The PDK used here is IHP SG13G2 with a modified .lib file: the timing, capacitance and power values were changed, while the .lef, .gds and wire RC files are unchanged. All results below are for the modified .lib, and differ from what the original PDK gives.

File: src/rtl/osc_timer_ctrl_if.sv
// Control/status bundle between a host and osc_timer_ctrl.
// The host drives the master side; the timer controller is the slave.
interface osc_timer_ctrl_if #(
  parameter int TICK_W = 8
);
  logic              start;
  logic              abort;
  logic [TICK_W-1:0] ticks;
  logic              busy;
  logic              done;
  logic [TICK_W-1:0] elapsed;

  modport master (output start, abort, ticks, input busy, done, elapsed);
  modport slave  (input start, abort, ticks, output busy, done, elapsed);
endinterface

File: src/rtl/osc_timer_ctrl.sv
// Oscillator/timer sequencer: wakes the oscillator, lets it settle, counts
// synchronized TIMEROUT rising edges up to a target, then pulses DONE.
module osc_timer_ctrl #(
  parameter int TICK_W = 8,
  parameter int SETTLE = 4
) (
  input  logic            i_clk,
  input  logic            i_r,
  input  logic            i_timerout,
  output logic            o_dynoscdis,
  output logic            o_timerres,
  osc_timer_ctrl_if.slave bus
);
  typedef enum logic [1:0] {
    ST_IDLE  = 2'd0,
    ST_WAKE  = 2'd1,
    ST_COUNT = 2'd2,
    ST_FIN   = 2'd3
  } state_t;

  localparam logic [3:0]        SETTLE_LAST = 4'(SETTLE - 1);
  localparam logic [TICK_W-1:0] ONE         = {{(TICK_W-1){1'b0}}, 1'b1};
  localparam logic [TICK_W-1:0] ZERO        = {TICK_W{1'b0}};

  state_t            r_state;
  state_t            w_state_nxt;
  logic              r_sync1;
  logic              r_sync2;
  logic              r_hist;
  logic              w_tick;
  logic [TICK_W-1:0] r_target;
  logic [TICK_W-1:0] w_target_nxt;
  logic [TICK_W-1:0] r_elapsed;
  logic [TICK_W-1:0] w_elapsed_nxt;
  logic [TICK_W-1:0] w_elapsed_inc;
  logic [3:0]        r_settle;
  logic [3:0]        w_settle_nxt;
  logic              r_dynoscdis;
  logic              r_timerres;
  logic              r_busy;
  logic              r_done;

  assign w_tick        = r_sync2 & ~r_hist;
  assign w_elapsed_inc = r_elapsed + ONE;

  // TIMEROUT is asynchronous: two-flop synchronizer plus history flop for edge detect
  always_ff @(posedge i_clk) begin
    if (i_r) begin
      r_sync1 <= 1'b0;
      r_sync2 <= 1'b0;
      r_hist  <= 1'b0;
    end else begin
      r_sync1 <= i_timerout;
      r_sync2 <= r_sync1;
      r_hist  <= r_sync2;
    end
  end

  // Next-state and datapath decode
  always_comb begin
    w_state_nxt   = r_state;
    w_target_nxt  = r_target;
    w_elapsed_nxt = r_elapsed;
    w_settle_nxt  = r_settle;
    case (r_state)
      ST_IDLE: begin
        if (bus.start && !bus.abort) begin
          w_elapsed_nxt = ZERO;
          if (bus.ticks != ZERO) begin
            w_target_nxt = bus.ticks;
            w_settle_nxt = 4'd0;
            w_state_nxt  = ST_WAKE;
          end else begin
            w_state_nxt = ST_FIN;
          end
        end else begin
          w_state_nxt = ST_IDLE;
        end
      end
      ST_WAKE: begin
        if (bus.abort) begin
          w_state_nxt = ST_IDLE;
        end else begin
          w_settle_nxt = r_settle + 4'd1;
          if (r_settle == SETTLE_LAST) begin
            w_state_nxt = ST_COUNT;
          end else begin
            w_state_nxt = ST_WAKE;
          end
        end
      end
      ST_COUNT: begin
        // Abort beats a coincident tick, so the count is frozen
        if (bus.abort) begin
          w_state_nxt = ST_IDLE;
        end else if (w_tick) begin
          w_elapsed_nxt = w_elapsed_inc;
          if (w_elapsed_inc == r_target) begin
            w_state_nxt = ST_FIN;
          end else begin
            w_state_nxt = ST_COUNT;
          end
        end else begin
          w_state_nxt = ST_COUNT;
        end
      end
      ST_FIN: begin
        w_state_nxt = ST_IDLE;
      end
      default: begin
        w_state_nxt = ST_IDLE;
      end
    endcase
  end

  // State, datapath and registered outputs decoded from the next state
  always_ff @(posedge i_clk) begin
    if (i_r) begin
      r_state     <= ST_IDLE;
      r_target    <= ZERO;
      r_elapsed   <= ZERO;
      r_settle    <= 4'd0;
      r_dynoscdis <= 1'b1;
      r_timerres  <= 1'b1;
      r_busy      <= 1'b0;
      r_done      <= 1'b0;
    end else begin
      r_state     <= w_state_nxt;
      r_target    <= w_target_nxt;
      r_elapsed   <= w_elapsed_nxt;
      r_settle    <= w_settle_nxt;
      r_dynoscdis <= (w_state_nxt == ST_IDLE) || (w_state_nxt == ST_FIN);
      r_timerres  <= (w_state_nxt != ST_COUNT);
      r_busy      <= (w_state_nxt == ST_WAKE) || (w_state_nxt == ST_COUNT);
      r_done      <= (w_state_nxt == ST_FIN);
    end
  end

  assign o_dynoscdis = r_dynoscdis;
  assign o_timerres  = r_timerres;
  assign bus.busy    = r_busy;
  assign bus.done    = r_done;
  assign bus.elapsed = r_elapsed;
endmodule

File: src/flat_wrapper.sv
// flat-port wrapper written by rule: the top's interface ports become plain ports
module osc_timer_ctrl_flat 
#(
  parameter int TICK_W = 8,
  parameter int SETTLE = 4
)
  (i_clk, i_r, i_timerout, o_dynoscdis, o_timerres, bus_start, bus_abort, bus_ticks, bus_busy, bus_done, bus_elapsed);
  osc_timer_ctrl_if #(.TICK_W(TICK_W)) bus_i ();
  input  logic i_clk;
  input  logic i_r;
  input  logic i_timerout;
  output logic o_dynoscdis;
  output logic o_timerres;
  input wire logic [$bits(bus_i.start)-1:0] bus_start;
  input wire logic [$bits(bus_i.abort)-1:0] bus_abort;
  input wire logic [$bits(bus_i.ticks)-1:0] bus_ticks;
  output wire logic [$bits(bus_i.busy)-1:0] bus_busy;
  output wire logic [$bits(bus_i.done)-1:0] bus_done;
  output wire logic [$bits(bus_i.elapsed)-1:0] bus_elapsed;
  assign bus_i.start = bus_start;
  assign bus_i.abort = bus_abort;
  assign bus_i.ticks = bus_ticks;
  assign bus_busy = bus_i.busy;
  assign bus_done = bus_i.done;
  assign bus_elapsed = bus_i.elapsed;
  osc_timer_ctrl #(.TICK_W(TICK_W), .SETTLE(SETTLE)) u_core (.i_clk(i_clk), .i_r(i_r), .i_timerout(i_timerout), .o_dynoscdis(o_dynoscdis), .o_timerres(o_timerres), .bus(bus_i));
endmodule
File: config.mk
export PLATFORM = ihp-sg13g2
export DESIGN_NAME = osc_timer_ctrl_flat
export DESIGN_NICKNAME = d
export VERILOG_FILES = /design/src/rtl/osc_timer_ctrl_if.sv /design/src/rtl/osc_timer_ctrl.sv /design/src/flat_wrapper.sv
export SDC_FILE = /design/constraint.sdc
export NUM_CORES = 1
export LEC_CHECK = 0
export ABC_AREA = 1
export BUFFER_PORTS_ARGS = -buffer_cell sg13g2_buf_2
export CAP_MARGIN = 20
export CORE_MARGIN = 17
export CORE_UTILIZATION = 25
export DETAILED_ROUTE_END_ITERATION = 6
export GPL_ROUTABILITY_DRIVEN = 1
export LIB_FILES = /design/modified/sg13g2_stdcell_typ_1p20V_25C.lib
export PLACE_DENSITY = 0.47
export SLEW_MARGIN = 5
export SYNTH_ARGS = -nofsm -noshare
export SYNTH_HDL_FRONTEND = slang
export SYNTH_SLANG_ARGS = --single-unit
File: constraint.sdc
create_clock -name i_clk -period 1.2 [get_ports i_clk]
set_clock_uncertainty 0.2 [all_clocks]
set_input_delay 0.36 -clock i_clk [delete_from_list [all_inputs] [get_ports i_clk]]
set_output_delay 0.36 -clock i_clk [all_outputs]
set_load 0.005 [all_outputs]
File: ihp-sg13g2_excerpts/config.mk
# Some lines of ihp-sg13g2/config.mk
# The design's config.mk overrides what is set with ?=.
export DONT_USE_CELLS += \
sg13g2_lgcp_1 \
sg13g2_sighold \
sg13g2_slgcp_1 \
sg13g2_dfrbp_2
export IO_PLACER_V ?= Metal2
export IO_PLACER_H ?= Metal3
export MIN_ROUTING_LAYER    ?= Metal2
export MAX_ROUTING_LAYER    ?= Metal5
File: ihp-sg13g2_excerpts/tech.lef
# Some lines of ihp-sg13g2/lef/sg13g2_tech.lef
LAYER Metal2
  TYPE ROUTING ;
  DIRECTION VERTICAL ;
  PITCH 0.48 ;
  WIDTH 0.20 ;
END Metal2
LAYER Metal3
  TYPE ROUTING ;
  DIRECTION HORIZONTAL ;
  PITCH 0.42 ;
  WIDTH 0.20 ;
END Metal3
LAYER Metal4
  TYPE ROUTING ;
  DIRECTION VERTICAL ;
  PITCH 0.48 ;
  WIDTH 0.20 ;
END Metal4
LAYER Metal5
  TYPE ROUTING ;
  DIRECTION HORIZONTAL ;
  PITCH 0.42 ;
  WIDTH 0.20 ;
END Metal5
# Some lines of ihp-sg13g2/lef/sg13g2_stdcell.lef
SITE CoreSite
  CLASS CORE ;
  SIZE 0.48 BY 3.78 ;
END CoreSite
File: ihp-sg13g2_excerpts/setRC.tcl
# Some lines of ihp-sg13g2/setRC.tcl
# kohm/um and pF/um, for estimates until the routed wires are extracted.
set_layer_rc -layer Metal2 -resistance 2.53519E-03 -capacitance 1.69121E-04
set_layer_rc -layer Metal3 -resistance 1.54329E-03 -capacitance 1.82832E-04
set_layer_rc -layer Metal4 -resistance 6.31424E-04 -capacitance 1.66454E-04
set_layer_rc -layer Metal5 -resistance 6.84051E-04 -capacitance 8.57431E-05
set_wire_rc -signal -resistance 2.07259E-03 -capacitance 1.73072E-04
set_wire_rc -clock -resistance 2.48603E-03 -capacitance 1.44812E-04
File: ihp-sg13g2_excerpts/modified/cells.lib
/* modified .lib (not the original values) */
/* Excerpt of the modified library that the flow read. Cells: for some kinds of gate, the type with
   the most instances after synthesis (run 1). It also covers part of the worst setup path after
   layout (run 1). Delay tables are given for some arcs of that path, cut to the rows and columns
   near its slews and loads. The other tables are samples, cut to their first index points.
   Everything else is left out. */
/* /design/modified/sg13g2_stdcell_typ_1p20V_25C.lib (modified) */
library (sg13g2_stdcell_typ_1p20V_25C) {
  delay_model : table_lookup;
  capacitive_load_unit (1,pf);
  leakage_power_unit : "1pW";
  time_unit : "1ns";
  voltage_unit : "1V";
  input_threshold_pct_fall : 50;
  input_threshold_pct_rise : 50;
  nom_voltage : 1.2;
  output_threshold_pct_fall : 50;
  output_threshold_pct_rise : 50;
  slew_lower_threshold_pct_fall : 20;
  slew_lower_threshold_pct_rise : 20;
  slew_upper_threshold_pct_fall : 80;
  slew_upper_threshold_pct_rise : 80;
  power_lut_template (POWER_7x7ds1) {
    variable_1 : input_transition_time;
    variable_2 : total_output_net_capacitance;
  }
  lu_table_template (TIMING_DELAY_7x7ds1) {
    variable_1 : input_net_transition;
    variable_2 : total_output_net_capacitance;
  }
  power_lut_template (passive_POWER_7x1ds1) {
    variable_1 : input_transition_time;
  }
  cell (sg13g2_a21oi_1) {
    area : 9.072;
    cell_leakage_power : 125.925;
    pin (Y) {
      direction : "output";
      function : "!((A1*A2)+B1)";
      timing () {
        related_pin : "A1";
        timing_sense : negative_unate;
        timing_type : combinational;
        cell_rise (TIMING_DELAY_7x7ds1) {
          index_1 ("0.0186, 0.0966, 0.174");
          index_2 ("0.001, 0.0234");
          values ( \
            "0.0450338, 0.171555", \
            "0.0697419, 0.202716", \
            "0.0832671, 0.228914" \
          );
        }
      }
    }
    pin (A1) {
      direction : "input";
      capacitance : 0.00313448;
    }
    pin (A2) {
      direction : "input";
      capacitance : 0.00317147;
    }
    pin (B1) {
      direction : "input";
      capacitance : 0.00299342;
    }
  }
  cell (sg13g2_and3_1) {
    area : 12.7008;
    cell_leakage_power : 249.325;
    pin (X) {
      direction : "output";
      function : "(A*B*C)";
      timing () {
        related_pin : "A";
        timing_sense : positive_unate;
        timing_type : combinational;
        cell_rise (TIMING_DELAY_7x7ds1) {
          index_1 ("0.0186, 0.0966, 0.174");
          index_2 ("0.001, 0.0234, 0.039");
          values ( \
            "0.0629303, 0.115856, 0.14663", \
            "0.08519, 0.138473, 0.169448", \
            "0.101394, 0.155751, 0.186742" \
          );
        }
      }
    }
    pin (A) {
      direction : "input";
      capacitance : 0.00268786;
    }
    pin (B) {
      direction : "input";
      capacitance : 0.00266527;
    }
    pin (C) {
      direction : "input";
      capacitance : 0.00267383;
    }
  }
  cell (sg13g2_buf_2) {
    area : 9.072;
    pin (X) {
      direction : "output";
      function : "A";
      timing () {
        related_pin : "A";
        timing_sense : positive_unate;
        timing_type : combinational;
        cell_fall (TIMING_DELAY_7x7ds1) {
          index_1 ("0.0966, 0.174");
          index_2 ("0.001, 0.0468");
          values ( \
            "0.108035, 0.177765", \
            "0.134512, 0.206357" \
          );
        }
      }
    }
    pin (A) {
      direction : "input";
      capacitance : 0.00288119;
    }
  }
  cell (sg13g2_buf_4) {
    area : 14.5152;
    cell_leakage_power : 330.607;
    pin (X) {
      direction : "output";
      function : "A";
    }
    pin (A) {
      direction : "input";
      capacitance : 0.00407237;
    }
  }
  cell (sg13g2_dfrbpq_1) {
    area : 48.9888;
    cell_leakage_power : 888.298;
    pin (Q) {
      direction : "output";
      function : "IQ";
    }
    pin (CLK) {
      direction : "input";
      capacitance : 0.00382216;
      internal_power () {
        rise_power (passive_POWER_7x1ds1) {
          index_1 ("0.0186, 0.0966, 0.174");
          values ( \
            "0.0152446, 0.0147115, 0.0147479" \
          );
        }
      }
    }
    pin (D) {
      direction : "input";
      capacitance : 0.00195908;
    }
    pin (RESET_B) {
      direction : "input";
      capacitance : 0.00701959;
    }
    ff (IQ,IQN) {
      clear : "RESET_B'";
      clocked_on : "CLK";
      next_state : "D";
    }
  }
  cell (sg13g2_dfrbpq_2) {
    area : 50.8032;
    pin (Q) {
      direction : "output";
      function : "IQ";
      timing () {
        related_pin : "CLK";
        timing_sense : non_unate;
        timing_type : rising_edge;
        cell_rise (TIMING_DELAY_7x7ds1) {
          index_1 ("0.0186, 0.0966");
          index_2 ("0.001, 0.0468, 0.078");
          values ( \
            "0.187576, 0.267954, 0.31674", \
            "0.229631, 0.309999, 0.358748" \
          );
        }
      }
    }
    pin (CLK) {
      direction : "input";
      capacitance : 0.0038351;
    }
    pin (D) {
      direction : "input";
      capacitance : 0.00196413;
    }
    pin (RESET_B) {
      direction : "input";
      capacitance : 0.00708039;
    }
    ff (IQ,IQN) {
      clear : "RESET_B'";
      clocked_on : "CLK";
      next_state : "D";
    }
  }
  cell (sg13g2_inv_1) {
    area : 5.4432;
    cell_leakage_power : 107.735;
    pin (Y) {
      direction : "output";
      function : "!(A)";
      timing () {
        related_pin : "A";
        timing_sense : negative_unate;
        timing_type : combinational;
        cell_rise (TIMING_DELAY_7x7ds1) {
          index_1 ("0.0186, 0.0966");
          index_2 ("0.001, 0.0234, 0.039");
          values ( \
            "0.0133671, 0.055183, 0.0832891", \
            "0.0258917, 0.0827964, 0.112022" \
          );
        }
      }
      internal_power () {
        related_pin : "A";
        rise_power (POWER_7x7ds1) {
          index_1 ("0.0186, 0.0966, 0.174");
          index_2 ("0.001, 0.0234");
          values ( \
            "0.00173094, 0.00222588", \
            "0.00173043, 0.00195037", \
            "0.0019396, 0.00188687" \
          );
        }
      }
    }
    pin (A) {
      direction : "input";
      capacitance : 0.00372769;
    }
  }
  cell (sg13g2_nand2_1) {
    area : 7.2576;
    cell_leakage_power : 115.369;
    pin (Y) {
      direction : "output";
      function : "!(A*B)";
      internal_power () {
        related_pin : "B";
        rise_power (POWER_7x7ds1) {
          index_1 ("0.0186, 0.0966, 0.174");
          index_2 ("0.001, 0.0234");
          values ( \
            "0.00308822, 0.0033218", \
            "0.00284671, 0.00310629", \
            "0.00303089, 0.00300866" \
          );
        }
      }
    }
    pin (A) {
      direction : "input";
      capacitance : 0.00291479;
    }
    pin (B) {
      direction : "input";
      capacitance : 0.0030079;
    }
  }
  cell (sg13g2_nand2_2) {
    area : 10.8864;
    pin (Y) {
      direction : "output";
      function : "!(A*B)";
      timing () {
        related_pin : "A";
        timing_sense : negative_unate;
        timing_type : combinational;
        cell_rise (TIMING_DELAY_7x7ds1) {
          index_1 ("0.0186, 0.0966");
          index_2 ("0.001, 0.0468");
          values ( \
            "0.0143114, 0.0606852", \
            "0.0272803, 0.0905464" \
          );
        }
      }
    }
    pin (A) {
      direction : "input";
      capacitance : 0.00564754;
    }
    pin (B) {
      direction : "input";
      capacitance : 0.00577026;
    }
  }
  cell (sg13g2_nand3_1) {
    area : 9.072;
    pin (Y) {
      direction : "output";
      function : "!(A*B*C)";
      timing () {
        related_pin : "A";
        timing_sense : negative_unate;
        timing_type : combinational;
        cell_rise (TIMING_DELAY_7x7ds1) {
          index_1 ("0.0186, 0.0966");
          index_2 ("0.001, 0.0234");
          values ( \
            "0.017933, 0.062571", \
            "0.0345059, 0.0926576" \
          );
        }
      }
    }
    pin (A) {
      direction : "input";
      capacitance : 0.00290857;
    }
    pin (B) {
      direction : "input";
      capacitance : 0.00303958;
    }
    pin (C) {
      direction : "input";
      capacitance : 0.00300896;
    }
  }
  cell (sg13g2_nor2_1) {
    area : 7.2576;
    cell_leakage_power : 108.63;
    pin (Y) {
      direction : "output";
      function : "!(A+B)";
      timing () {
        related_pin : "B";
        timing_sense : negative_unate;
        timing_type : combinational;
        cell_rise (TIMING_DELAY_7x7ds1) {
          index_1 ("0.0186, 0.0966, 0.174");
          index_2 ("0.001, 0.0234");
          values ( \
            "0.0311905, 0.147738", \
            "0.0513201, 0.178805", \
            "0.0621933, 0.208075" \
          );
        }
      }
    }
    pin (A) {
      direction : "input";
      capacitance : 0.0035576;
    }
    pin (B) {
      direction : "input";
      capacitance : 0.0034153;
    }
  }
  cell (sg13g2_o21ai_1) {
    area : 9.072;
    cell_leakage_power : 151.968;
    pin (Y) {
      direction : "output";
      function : "!((A1+A2)*B1)";
      timing () {
        related_pin : "A1";
        timing_sense : negative_unate;
        timing_type : combinational;
        cell_rise (TIMING_DELAY_7x7ds1) {
          index_1 ("0.0186, 0.0966, 0.174");
          index_2 ("0.001, 0.0234");
          values ( \
            "0.0441154, 0.147594", \
            "0.0629299, 0.168981", \
            "0.0751634, 0.187285" \
          );
        }
      }
    }
    pin (A1) {
      direction : "input";
      capacitance : 0.003911;
    }
    pin (A2) {
      direction : "input";
      capacitance : 0.0038751;
    }
    pin (B1) {
      direction : "input";
      capacitance : 0.00372317;
    }
  }
  cell (sg13g2_tiehi) {
    area : 7.2576;
    cell_leakage_power : 54.0015;
    pin (L_HI) {
      direction : "output";
      function : "1";
    }
  }
}
(results with the modified .lib)
==> Word-level counts from Yosys, hierarchy flattened <==
Index checks and enable logic that the tools add are counted.
{ "totals": {"romBits": 0, "input_bits": 13, "latchBits": 0, "wordCells": 57, "reg_bits": 29, "output_inout_bits": 12, "n_memories": 0, "ramBits": 0} }
{ "op_classes": {"n_mux": 16, "shifts": 0, "bitwise_logic": 2, "eq_ne": 14, "addsub": 2, "order_cmp": 0, "mul": 0, "div_mod_pow": 0, "n_reduce_logical": 12} }
{ "op_table": {"columns": ["operator", "count"], "rows": [
  ["$mux W8", 3],
  ["$pmux W8 S2", 1],
  ["$mux W4", 3],
  ["$mux W2", 5],
  ["$add A8 B1 Y8 const B", 1],
  ["$eq A2 B2 Y1 const B", 4],
  ["$eq A8 B8 Y1", 1],
  ["$pmux W2 S4", 1],
  ["$pmux W4 S2", 1],
  ["$reduce_and A4 Y1", 2],
  ["$reduce_bool A8 Y1", 1],
  ["$ne A2 B1 Y1 const B", 3],
  ["$ne A2 B2 Y1 const B", 3],
  ["$add A4 B1 Y4 const B", 1],
  ["$eq A2 B1 Y1 const B", 2],
  ["$eq A4 B2 Y1 const B", 1],
  ["$logic_not A2 Y1", 2],
  ["$reduce_bool A2 Y1", 2],
  ["$reduce_and A3 Y1", 1],
  ["$logic_or A1 B1 Y1", 2],
  ["$mux W1", 2],
  ["$and A1 B1 Y1", 1],
  ["$logic_and A1 B1 Y1", 1],
  ["$logic_not A1 Y1", 1],
  ["$not A1 Y1", 1]
]} }

==> Depth between registers and ports, before layout <==
Gate-level depths: netlist (run 1).
{ "logic_depth": {"ltp_word": 8, "depth_mapped": 14, "mapped_depth_nobuf": 14} }

==> Worst setup path before layout (run 1) <==
OpenSTA, ideal clock, no wires.
{ "synth_path": {"path_type": "input-to-reg", "start": "input bus_ticks[0]", "end": "register u_core.r_target[4]", "t_arrival_ns": 0.919, "path_stages": 8, "required_ns": 0.861, "setup_ns": 0.139, "n_path_buf": 1, "slack_ns": -0.058, "cell_sequence": "nor4_1 > nand3_1 > o21ai_1 > inv_1 > nand2_2 > buf_2 > o21ai_1 > a21oi_1"} }
{ "synth_via": {"elab_chain_len": 2} }
{ "synth_rtl": {"columns": ["item", "line_no", "text"], "rows": [
  ["start: declaration", "flat_wrapper.sv:16", "input wire logic [$bits(bus_i.ticks)-1:0] bus_ticks;"],
  ["$reduce_bool A8 Y1", "osc_timer_ctrl.sv:69", "if (bus.ticks != ZERO) begin"],
  ["$reduce_and A3 Y1 (no line)", null, null],
  ["end signal: assignment", "osc_timer_ctrl.sv:129", "r_target <= w_target_nxt;"],
  ["end: declaration", "osc_timer_ctrl.sv:31", "logic [TICK_W-1:0] r_target;"]
]} }
Every way passes these cells.
A chain may end at the register's enable or synchronous reset.

==> Worst setup path after layout (run 1) <==
{ "layout_path": {"start": "register u_core.r_elapsed[0], in the netlist u_core.bus.elapsed[0]", "end": "register u_core.r_timerres, in the netlist u_core.o_timerres"} }
{ "layout_via": {"elab_chain_len": 7} }
{ "layout_rtl": {"columns": ["item", "line_no", "text"], "rows": [
  ["start: declaration", "osc_timer_ctrl.sv:33", "logic [TICK_W-1:0] r_elapsed;"],
  ["start signal: assignment", "osc_timer_ctrl.sv:130", "r_elapsed <= w_elapsed_nxt;"],
  ["$add A8 B1 Y8", "osc_timer_ctrl.sv:44", "assign w_elapsed_inc = r_elapsed + ONE;"],
  ["$eq A8 B8 Y1", "osc_timer_ctrl.sv:98", "if (w_elapsed_inc == r_target) begin"],
  ["$mux W1", "osc_timer_ctrl.sv:98", null],
  ["$mux W1", "osc_timer_ctrl.sv:96", "end else if (w_tick) begin"],
  ["$mux W2", "osc_timer_ctrl.sv:94", "if (bus.abort) begin"],
  ["$pmux W2 S4", "osc_timer_ctrl.sv:65", "case (r_state)"],
  ["$ne A2 B2 Y1", "osc_timer_ctrl.sv:133", "r_timerres <= (w_state_nxt != ST_COUNT);"],
  ["end signal: assignment", "osc_timer_ctrl.sv:133", null],
  ["end: declaration", "osc_timer_ctrl.sv:39", "logic r_timerres;"]
]} }
Every way passes these cells.

==> The excerpt's cells in the synthesized netlist (run 1) <==
{ "synth_cells_by_type": {"columns": ["lib_cell", "count", "area_um2"], "rows": [
  ["nand2_1", 53, 384.7],
  ["inv_1", 45, 244.9],
  ["dfrbpq_1", 29, 1420.7],
  ["nand3_1", 24, 217.7],
  ["o21ai_1", 17, 154.2],
  ["a21oi_1", 9, 81.6],
  ["nand2_2", 6, 65.3],
  ["nor2_1", 4, 29.0],
  ["buf_4", 1, 14.5],
  ["and3_1", 1, 12.7],
  ["buf_2", 1, 9.1],
  ["tiehi", 1, 7.3],
  ["other types (10)", 26, 268.5],
  ["all cells", 217, 2910.3]
]} }

==> Worst setup path after layout (run 1), arc by arc <==
Extracted parasitics: loads include the wires, and delays are computed at the effective capacitance, not at the whole load.
{ "layout_path_start": {"path_type": "reg-to-reg", "launch_clock_arrival_ns": 0.2545} }
{ "layout_path_arcs": {"columns": ["lib_cell", "pins", "edges", "wire_delay_in_ns", "input_transition_ns", "load_cap_pF", "arc_delay_ns"], "rows": [
  ["dfrbpq_2", "CLK->Q", "rise->rise", 0.0000, 0.0454, 0.0085, 0.2151],
  ["nand3_1", "C->Y", "rise->fall", 0.0001, 0.0360, 0.0192, 0.1214],
  ["buf_2", "A->X", "fall->fall", 0.0003, 0.1242, 0.0101, 0.1315],
  ["nand2_2", "A->Y", "fall->rise", 0.0001, 0.0351, 0.0088, 0.0255],
  ["nand2b_1", "B->Y", "rise->fall", 0.0001, 0.0253, 0.0032, 0.0346],
  ["nand2_1", "A->Y", "fall->rise", 0.0000, 0.0241, 0.0044, 0.0240],
  ["nand3_1", "A->Y", "rise->fall", 0.0000, 0.0240, 0.0053, 0.0502],
  ["nor2_1", "B->Y", "fall->rise", 0.0001, 0.0463, 0.0049, 0.0592],
  ["nand3_1", "B->Y", "rise->fall", 0.0000, 0.0540, 0.0056, 0.0655],
  ["inv_1", "A->Y", "fall->rise", 0.0000, 0.0497, 0.0043, 0.0254],
  ["nand3_1", "A->Y", "rise->fall", 0.0000, 0.0201, 0.0163, 0.0962],
  ["buf_1", "A->X", "fall->fall", 0.0003, 0.1065, 0.0038, 0.1057],
  ["nand3_1", "A->Y", "fall->rise", 0.0000, 0.0276, 0.0028, 0.0234]
]} }
{ "layout_capture": {"t_arrival_ns": 1.2333, "required_ns": 1.1267, "slack_ns": -0.1067} }

(results with the modified .lib)
==> out/qor.txt, run 1 <==
Synth area leaders: dfrbpq_1 49%, nand2_1 13%, inv_1 8.4%
Chip Height: 141.9 um
Crit Path Class: register to register
Tot GR Track Use: 0.04029
First-pass DRT Iterations: 4
Total chip power: 2.988 mW
Vias in the first global route: 1498
Worst-path clk slew: 0.05 ns
WP data arrival: 1.23 ns
Worst slew margin: 0.9394
Main combinational cell family by area after synthesis: simple AND/OR/NAND/NOR gates
H-Tree Depth: 3
Area growth syn-to-layout: 37.91%
Worst reg2reg path depth: 12
Worst Setup SP: u_core.bus.elapsed[0]
Worst Hold Class: input port to register
Leakage: 458.3 nW
Design Area, Final: 0.004013 mm^2
Clock Path Buffers: 2
Cell area after synthesis: 0.002910 mm^2
Share of the synthesized area in the top cell type: 0.4882
Core area: 0.01138 mm^2
Worst setup EP type: register
Most common library cell in the layout ignoring fill and taps: nand2_1
I/O pins: 25
Number of max-cap violations: 0
Area of the multi-input gates: 0.001232 mm^2
Well-tap cell count: 0
Hold Fails Final Rpt: 0
ANT cells: 0
RePlAce Congestion: 0.4606
Dpl cell area: 0.003663 mm^2
Synth unique cells: 22
Syn Area/Cell: 13.41 um^2
Max-fanout violation count: 0
Clock Latency Late Sink: 0.26 ns
Dpl hpwl: 4253 um
CTS tree: done
CP endpoint: u_core.o_timerres
VDD IR-drop max: 5385 uV
First-pass GRT wire length: 8776 um
Final wirelength: 5402 um
CTS root buf: buf_4
Highest clock rate: 765.3 MHz
Worst Tran Pin Value: 0.1520 ns
Seq/Total Area, Yosys: 0.4882
CTS sink cnt: 29
R2R Setup Slk: -0.11 ns
Routed vias: 1532
Die area: 0.02013 mm^2
CP max FO: 4
Crit start category: register
Wirelength per Cell: 16.03 um
Yosys warns: 1
Required time worst endpoint: 1.13 ns
Post-place setup slack: -0.2344 ns
Initial DRC count: 56
Row cnt: 28
Initial Utilization: 0.2557
GRT overflow: 0
Initial antenna violation count: 0
Endpoints failing setup: 11
FF-to-FF Start: u_core.bus.elapsed[0]
Post-synthesis simple-gate area fraction: 0.3180
Failing checks: negative setup slack
Largest area contributor in the netlist: dfrbpq_1
IO buf count: 24
XOR/XNOR Fraction of Synth Area: 0
ANT nets after route: 0
Die width: 141.9 um
CTS Buf Count: 9
DR vias/cell: 4.546
Hold_buf cts: 0
Layout cell share with drive strength beyond 1: 0.2196
Tcrit/Tclk final: 1.089
Syn Inst Count: 217
Status: finished, violations left
Fill cells: 787
Slew Limit Fails: 0
FF+latch count, synth: 29
RR Endpoint: u_core.o_timerres
Drc violations: 0
Commonest non-fill, non-tap cells in the layout: 51 x nand2_1, 45 x buf_1, 44 x inv_1
Post-route worst setup slack: -0.1067 ns
Pin count of the biggest net entering global routing: 9
Reg area: 0.001437 mm^2
Proportion of synthesized area in mux cells: 0
Crit path time final: 1.307 ns
Power Density: 744.5 mW/mm^2
Compound-Gate Fraction of Synth Area: 0.09414
RSZ-0062 raised after global routing: yes
Layout Nets: 345
## stage by stage
stage / hold slack [ns] / TNS (ns) / std cells / utilization
3_3_place_gp: 0.05500 / -3.313 / 306 / 0.3219
6_report: 0.03320 / -0.5764 / 337 / 0.3527
5_1_grt: 0.0006056 / -1.894 / 337 / 0.3527
3_5_place_dp: 0.05836 / -3.699 / 306 / 0.3219
4_1_cts: 0.01955 / -0.8523 / 332 / 0.3471
2_1_floorplan: 0.04694 / 0 / 245 / -
## worst min path at each step
stage	from	end	slack, ns	cells past startpoint
6_report	i_timerout	u_core.r_sync1	0.03	3
4_1_cts	i_timerout	u_core.r_sync1	0.02	3
5_1_grt	i_timerout	u_core.r_sync1	0.0006	3
2_1_floorplan	u_core.r_sync1	u_core.r_sync2	0.05	2
3_3_place_gp	u_core.r_sync1	u_core.r_sync2	0.05	2
3_5_place_dp	u_core.r_sync1	u_core.r_sync2	0.06	2
## kinds of logic after synthesis
logic type | count (synthesis)
compound gates | 29
simple gates | 109
flops | 29
other cells | 1
buf+inv | 49
## power breakdown
| group | total [mW] | switching [mW] | internal (mW) |
|---|---|---|---|
| registers | 1.86 | 0.0112 | 1.85 |
| clock network | 0.939 | 0.306 | 0.633 |
| logic | 0.187 | 0.0901 | 0.0969 |
## metal layers
| metal | global-route usage | up-vias | wire, um |
|---|---|---|---|
| Metal5 | 0 | - | 0 |
| Metal4 | 0 | 0 | 79 |
| Metal3 | 0.05999 | 16 | 2159 |
| Metal1 | - | 906 | - |
| Metal2 | 0.1065 | 610 | 3164 |
## area by class of cell
class                   count  share of cell area
tie cells                  29             0.05244
flip-flops and latches     29              0.3580
clock buffers              16             0.05063
repair buffers             79              0.1686
multi-input cells         138              0.3070
inverters                  46             0.06329
## sequential cells by signal, summed over array words and instances (netlist names)
register / cells
u_core.bus.busy: 1
u_core.r_sync1: 1
u_core.r_target: 8
u_core.o_timerres: 1
u_core.r_sync2: 1
u_core.r_hist: 1
u_core.r_settle: 4
u_core.r_state: 2
u_core.bus.done: 1
u_core.o_dynoscdis: 1
u_core.bus.elapsed: 8
## Yosys cell counts, drive strengths merged
| cell | instances |
|---|---|
| nand2 | 59 |
| nor4 | 2 |
| nand3 | 24 |
| a21oi | 9 |
| a21o | 3 |
| tiehi | 1 |
| buf | 3 |
| inv | 46 |
| dfrbpq | 29 |
| nand3b | 2 |
| o21ai | 17 |
| nand4 | 2 |
| nor3 | 1 |
| nand2b | 13 |
| nor2b | 1 |
| and3 | 1 |
| nor2 | 4 |
## worst max-delay path, stage by stage, from the launching register on
cell and delay [ns]:
dfrbpq_2 0.22, nand3_1 0.12, buf_2 0.13, nand2_2 0.03, nand2b_1 0.03, nand2_1 0.02, nand3_1 0.05, nor2_1 0.06
nand3_1 0.07, inv_1 0.03, nand3_1 0.10, buf_1 0.11, nand3_1 0.02
## what timing repair did
action,in CTS,in global routing
setup endpoints to repair,12,19
cloned,0,0
gates resized for setup,6,12
setup buffers,10,5
pin swaps,2,4
No activity file was read; power rests on OpenSTA's default activity.
==> run 2: changes to the inputs <==
--- a/config.mk
+++ b/config.mk
@@ -8,12 +8,15 @@
 export ABC_AREA = 1
 export BUFFER_PORTS_ARGS = -buffer_cell sg13g2_buf_2
 export CAP_MARGIN = 20
+export CELL_PAD_IN_SITES_DETAIL_PLACEMENT = 1
+export CELL_PAD_IN_SITES_GLOBAL_PLACEMENT = 2
 export CORE_MARGIN = 17
 export CORE_UTILIZATION = 25
+export CTS_CLUSTER_SIZE = 4
 export DETAILED_ROUTE_END_ITERATION = 6
 export GPL_ROUTABILITY_DRIVEN = 1
 export LIB_FILES = /design/modified/sg13g2_stdcell_typ_1p20V_25C.lib
-export PLACE_DENSITY = 0.47
+export PLACE_DENSITY = 0.66
 export SLEW_MARGIN = 5
 export SYNTH_ARGS = -nofsm -noshare
 export SYNTH_HDL_FRONTEND = slang
(results with the modified .lib)
==> run 2 against run 1 <==
The flow still finishes with violations (negative setup slack). Core utilization decreased by 0.35 points. Clock-buffer cell count decreased by 4. Combinational power about the same. Critical path depth decreased by 2. Global-route usage increased by 0.50 points. Fmax about the same. Largest cell class unchanged.
==> out/qor.txt, run 2 (synthesized netlist as in run 1, its figures left out) <==
Highest clock rate: 765.4 MHz (about the same)
Endpoints failing setup: 12 (+1)
Number of max-cap violations: 0 (unchanged)
CTS tree: done
Hold_buf cts: 0 (unchanged)
Total chip power: 2.923 mW (-2.2%)
Max-fanout violation count: 0 (unchanged)
Leakage: 436.6 nW (-4.8%)
Fin util: 0.3492 (-0.003508)
Layout Nets: 344 (-0.29%)
Critical Path Max Stage Delay: 0.22 ns (about the same)
DR vias/cell: 4.572 (+0.58%)
Worst setup EP type: register
First-pass GRT wire length: 9921 um (+13%)
Area growth syn-to-layout: 36.53%
ANT cells: 0 (unchanged)
CP cell instances: nand3_1 > nor2_1 > nand4_1 > nand2b_2 > nand3_1 > nand2_2 > nand3_1 > nand2_2 > nand3_1 > inv_1
Worst hold slack: 0.03326 ns (+0.00006430 ns)
Die width: 141.9 um (unchanged)
Setup TNS: -0.6615 ns (-0.08510 ns)
Endpoint, Worst Hold: u_core.r_sync1
CTS Buf Count: 9 (unchanged)
Failing checks: negative setup slack
Drc violations: 0 (unchanged)
GRT overflow: 0 (unchanged)
Row cnt: 28 (unchanged)
Worst Setup SP: u_core.bus.elapsed[1]
Wirelength per Cell: 18.28 um (+14%)
Die area: 0.02013 mm^2 (unchanged)
Initial Utilization: 0.2557 (unchanged)
Initial antenna violation count: 0 (unchanged)
CP most frequent cell: nand3_1
RePlAce Congestion: 0.4650 (+0.96%)
Final wirelength: 6070 um (+12%)
Reg area: 0.001435 mm^2 (-0.13%)
CTS sink cnt: 29 (unchanged)
Commonest non-fill, non-tap cells in the layout: 50 x nand2_1, 44 x inv_1, 43 x buf_1
Core area: 0.01138 mm^2 (unchanged)
VDD IR-drop max: 4588 uV (-15%)
Slew Limit Fails: 0 (unchanged)
RR Endpoint: u_core.bus.done
Worst slew margin: 0.9353 (-0.004051)
Worst Tran Pin Value: 0.1621 ns (+0.01016 ns)
CP max-delay cell: dfrbpq_2
Power Density: 735.7 mW/mm^2 (-1.2%)
Most common library cell in the layout ignoring fill and taps: nand2_1
Vias in the first global route: 1690 (+13%)
Worst reg2reg path depth: 10 (-2)
Status: finished, violations left
Crit Path Class: register to register
Worst Hold Depth: 3 (unchanged)
Layout cell share with drive strength beyond 1: 0.2139 (-0.005729)
Dpl hpwl: 4885 um (+15%)
R2R Setup Slk: -0.11 ns (about the same)
Crit path time final: 1.307 ns (-0.0001590 ns)
RSZ-0062 raised after global routing: yes
Crit start category: register
Hold path startpoint: i_timerout
I/O pins: 25 (unchanged)
WP data arrival: 1.25 ns (+0.02 ns)
Post-route worst setup slack: -0.1065 ns (+0.0001590 ns)
CTS root buf: buf_4
Routed vias: 1518 (-0.91%)
CP max FO: 4 (unchanged)
Initial DRC count: 45 (-20%)
Worst-path clk slew: 0.05 ns (about the same)
IO buf count: 24 (unchanged)
Required time worst endpoint: 1.14 ns (about the same)
ANT nets after route: 0 (unchanged)
Clock Path Buffers: 2 (unchanged)
First-pass DRT Iterations: 4 (unchanged)
Clock Latency Late Sink: 0.26 ns (about the same)
Fill cells: 877 (+11%)
H-Tree Depth: 3 (unchanged)
FF-to-FF Start: u_core.bus.elapsed[1]
Chip Height: 141.9 um (unchanged)
Hold Fails Final Rpt: 0 (unchanged)
Worst Hold Class: input port to register
Tot GR Track Use: 0.04529 (+0.005004)
Pin count of the biggest net entering global routing: 9 (unchanged)
Area of the multi-input gates: 0.001236 mm^2 (+0.29%)
Well-tap cell count: 0 (unchanged)
Tcrit/Tclk final: 1.089 (about the same)
-- run 2: cell count changes in the layout (fill, tap and decap cells not counted) --
cell	previous run	this run
nand2_1	51	50
buf_2	35	32
dfrbpq_1	20	21
buf_1	45	43
dfrbpq_2	9	8
nand2_2	8	9
-- run 2: how the worst max path moves through the flow --
stage / end / slack [ns]
floorplan: u_core.bus.busy / 0.005
global placement: u_core.bus.done / -0.21
detailed placement: u_core.bus.done / -0.23
CTS: u_core.bus.done / -0.15
global route: u_core.bus.done / -0.24
finish: u_core.bus.done / -0.11
-- run 2: area by class of cell --
cell class,instances,area share
clock buffers,12,0.04384
multi-input cells,138,0.3110
repair buffers,78,0.1671
tie cells,29,0.05297
inverters,46,0.06393
flip-flops and latches,29,0.3612
-- run 2: metal layers --
metal | vias up | wire (um) | global-route usage
Metal1 | 900 | - | -
Metal2 | 613 | 3716 | 0.1220
Metal3 | 5 | 2310 | 0.06568
Metal4 | 0 | 42 | 0
Metal5 | - | 0 | 0
-- run 2: repair_timing --
item | CTS | global route
resized for setup | 5 | 11
pin swaps | 1 | 3
endpoints found under the setup margin | 14 | 21
cloned | 0 | 0
setup buffers | 6 | 4
-- run 2: power by group --
group	internal [mW]	switching [mW]	total, mW
logic	0.0970	0.0923	0.189
clock network	0.574	0.298	0.872
registers	1.85	0.0115	1.86
total	2.52	0.401	2.92
-- run 2: worst max-delay path: cells and delay by family (launching register included) --
kind | cells | cell delay, ns
buffers and inverters | 1 | 0.02
flip-flops | 1 | 0.22
AND/OR/NAND/NOR | 9 | 0.74
-- run 2: per-stage QoR --
stage / cells / setup WS, ns / instance area [um^2]
5_1_grt: 332 / -0.2366 / 3974
4_1_cts: 328 / -0.1458 / 3919
6_report: 332 / -0.1065 / 3974
2_1_floorplan: 245 / 0.005459 / 3153
3_3_place_gp: 310 / -0.2149 / 3690
3_5_place_dp: 310 / -0.2292 / 3690
==> run 3: changes to the inputs <==
--- a/config.mk
+++ b/config.mk
@@ -6,6 +6,7 @@
 export NUM_CORES = 1
 export LEC_CHECK = 0
 export ABC_AREA = 1
+export ABC_CLOCK_PERIOD_IN_PS = 1200
 export BUFFER_PORTS_ARGS = -buffer_cell sg13g2_buf_2
 export CAP_MARGIN = 20
 export CELL_PAD_IN_SITES_DETAIL_PLACEMENT = 1
@@ -16,7 +17,7 @@
 export DETAILED_ROUTE_END_ITERATION = 6
 export GPL_ROUTABILITY_DRIVEN = 1
 export LIB_FILES = /design/modified/sg13g2_stdcell_typ_1p20V_25C.lib
-export PLACE_DENSITY = 0.66
+export PLACE_DENSITY = 0.64
 export SLEW_MARGIN = 5
 export SYNTH_ARGS = -nofsm -noshare
 export SYNTH_HDL_FRONTEND = slang
(results with the modified .lib)
==> run 3 against run 2 <==
Highest routed layer unchanged. Final area is 0.46% higher. Clock power is 9.6% higher. The flow still finishes with violations (negative setup slack). Worst setup slack worse by 0.043 ns. Die area stayed put.
==> out/qor.txt, run 3 (synthesized netlist as in run 1, its figures left out) <==
GRT overflow: 0 (unchanged)
H-Tree Depth: 3 (unchanged)
VDD IR-drop max: 15180 uV (+230%)
I/O pins: 25 (unchanged)
CP cell instances: nand3_1 > nor2_1 > nand4_1 > nand2b_2 > nand3_1 > nand2_2 > nand3_1 > nand2_2 > nand3_1 > inv_1
Worst slew margin: 0.9313 (-0.004010)
Max-fanout violation count: 0 (unchanged)
First-pass GRT wire length: 9957 um (+0.36%)
Clock Path Buffers: 2 (unchanged)
Worst Tran Pin Value: 0.1722 ns (+0.01006 ns)
Crit start category: register
Vias in the first global route: 1644 (-2.7%)
Endpoints failing setup: 12 (unchanged)
RSZ-0062 raised after global routing: yes
Initial DRC count: 52 (+16%)
Initial antenna violation count: 0 (unchanged)
Buf+Inv Stages, Crit Path: 1 (unchanged)
Leakage: 438.4 nW (+0.42%)
Row cnt: 28 (unchanged)
Final wirelength: 6228 um (+2.6%)
Post-route worst setup slack: -0.1493 ns (-0.04276 ns)
Layout Nets: 342 (-0.58%)
Crit path time final: 1.349 ns (+0.04276 ns)
Layout cell share with drive strength beyond 1: 0.2096 (-0.004275)
CTS sink cnt: 29 (unchanged)
Setup TNS: -0.9254 ns (-0.2639 ns)
Routed vias: 1519 (+0.066%)
Core area: 0.01138 mm^2 (unchanged)
Slew Limit Fails: 0 (unchanged)
CP max FO: 4 (unchanged)
CTS root buf: buf_4
Most common library cell in the layout ignoring fill and taps: nand2_1
First-pass DRT Iterations: 4 (unchanged)
RePlAce Congestion: 0.4656 (+0.13%)
Worst Hold Class: input port to register
Well-tap cell count: 0 (unchanged)
Highest clock rate: 741.1 MHz (-3.2%)
Required time worst endpoint: 1.14 ns (about the same)
Cell family with the largest share of critical-path delay: simple AND/OR/NAND/NOR gates
Crit Path Class: register to register
Area growth syn-to-layout: 37.16%
CTS Buf Count: 9 (unchanged)
Die width: 141.9 um (unchanged)
CP max-delay cell: dfrbpq_2
ANT cells: 0 (unchanged)
DR vias/cell: 4.548 (-0.53%)
Fill cells: 866 (-1.3%)
Commonest non-fill, non-tap cells in the layout: 51 x nand2_1, 46 x buf_1, 44 x inv_1
Critical Path Max Stage Delay: 0.22 ns (about the same)
Post-Layout Cell Count: 334 (+0.60%)
Wirelength per Cell: 18.65 um (+2.0%)
IO buf count: 24 (unchanged)
Power Density: 752.9 mW/mm^2 (+2.3%)
WP data arrival: 1.29 ns (+0.04 ns)
Pin count of the biggest net entering global routing: 9 (unchanged)
Worst-path clk slew: 0.05 ns (about the same)
ANT nets after route: 0 (unchanged)
Total chip power: 3.005 mW (+2.8%)
Metal2 wire length: 3758 um (+1.1%)
Die area: 0.02013 mm^2 (unchanged)
Hold Fails Final Rpt: 0 (unchanged)
Tot GR Track Use: 0.04615 (+0.0008593)
Metal4 wire length: 13 um (-69%)
Clock Latency Late Sink: 0.27 ns (about the same)
Fin util: 0.3508 (+0.001594)
Routed length on Metal3: 2456 um (+6.3%)
Initial Utilization: 0.2557 (unchanged)
Failing checks: negative setup slack
CP most frequent cell: nand3_1
Chip Height: 141.9 um (unchanged)
Status: finished, violations left
Tcrit/Tclk final: 1.124 (+0.03563)
CTS tree: done
Dpl hpwl: 4898 um (+0.28%)
Dpl cells: 309 (-0.32%)
Worst setup EP type: register
Drc violations: 0 (unchanged)
Number of max-cap violations: 0 (unchanged)
## run 3: cell count changes in the layout (fill, tap and decap cells not counted)
| cell | before | now |
|---|---|---|
| buf_2 | 32 | 30 |
| nor2_1 | 3 | 2 |
| nand2_2 | 9 | 8 |
| nor2_2 | 1 | 2 |
| buf_4 | 13 | 14 |
| buf_1 | 43 | 46 |
| nand2_1 | 50 | 51 |
## run 3: final timing paths
path	startpoint	to	slack, ns	cells after the start
setup / recovery	u_core.bus.elapsed[2]	u_core.bus.done	-0.15	10
hold / removal	i_timerout	u_core.r_sync1	0.03	3
setup reg to reg	u_core.bus.elapsed[2]	u_core.bus.done	-0.15	10
hold reg to reg	u_core.r_sync1	u_core.r_sync2	0.07	2
## run 3: area by class of cell
type                            instances  area (um^2)  area share
Sequential cell                        29         1435      0.3595
Clock buffer                           16        203.2     0.05091
Inverter                               46        254.0     0.06364
Tie cell                               29        210.5     0.05273
Timing Repair Buffer                   76        653.2      0.1636
Multi-Input combinational cell        138         1236      0.3095
## run 3: where the power goes
group          internal, mW  switching [mW]  total, mW
clock                 0.634           0.322      0.956
combinational        0.0949          0.0941      0.189
sequential             1.85          0.0115       1.86
## run 3: timing repair
action | in CTS | in global routing
pin swaps | 2 | 2
resized for setup | 6 | 10
hold buffers | 0 | 0
setup buffers | 5 | 4
endpoints found under the setup margin | 13 | 21
## run 3: per-layer routing
layer,track usage,vias to the layer above,share of wire
Metal2,0.1243,612,0.60
Metal5,0,-,0
Metal1,-,899,-
Metal3,0.06693,8,0.39
Metal4,0,0,0.0021
## run 3: worst min-delay path: stages
cell and delay (ns):
buf_2 0.06, nand2_1 0.03, inv_1 0.02
## run 3: per-stage QoR
stage                     setup WS [ns]  instance area (um^2)  hold WS, ns
after floorplan                0.005459                  3153      0.04694
after global placement          -0.2204                  3683      0.05059
after detailed placement        -0.2268                  3683      0.05553
after CTS                       -0.1414                  3934      0.01907
after global routing            -0.2559                  3992     0.009165
final                           -0.1493                  3992      0.03120
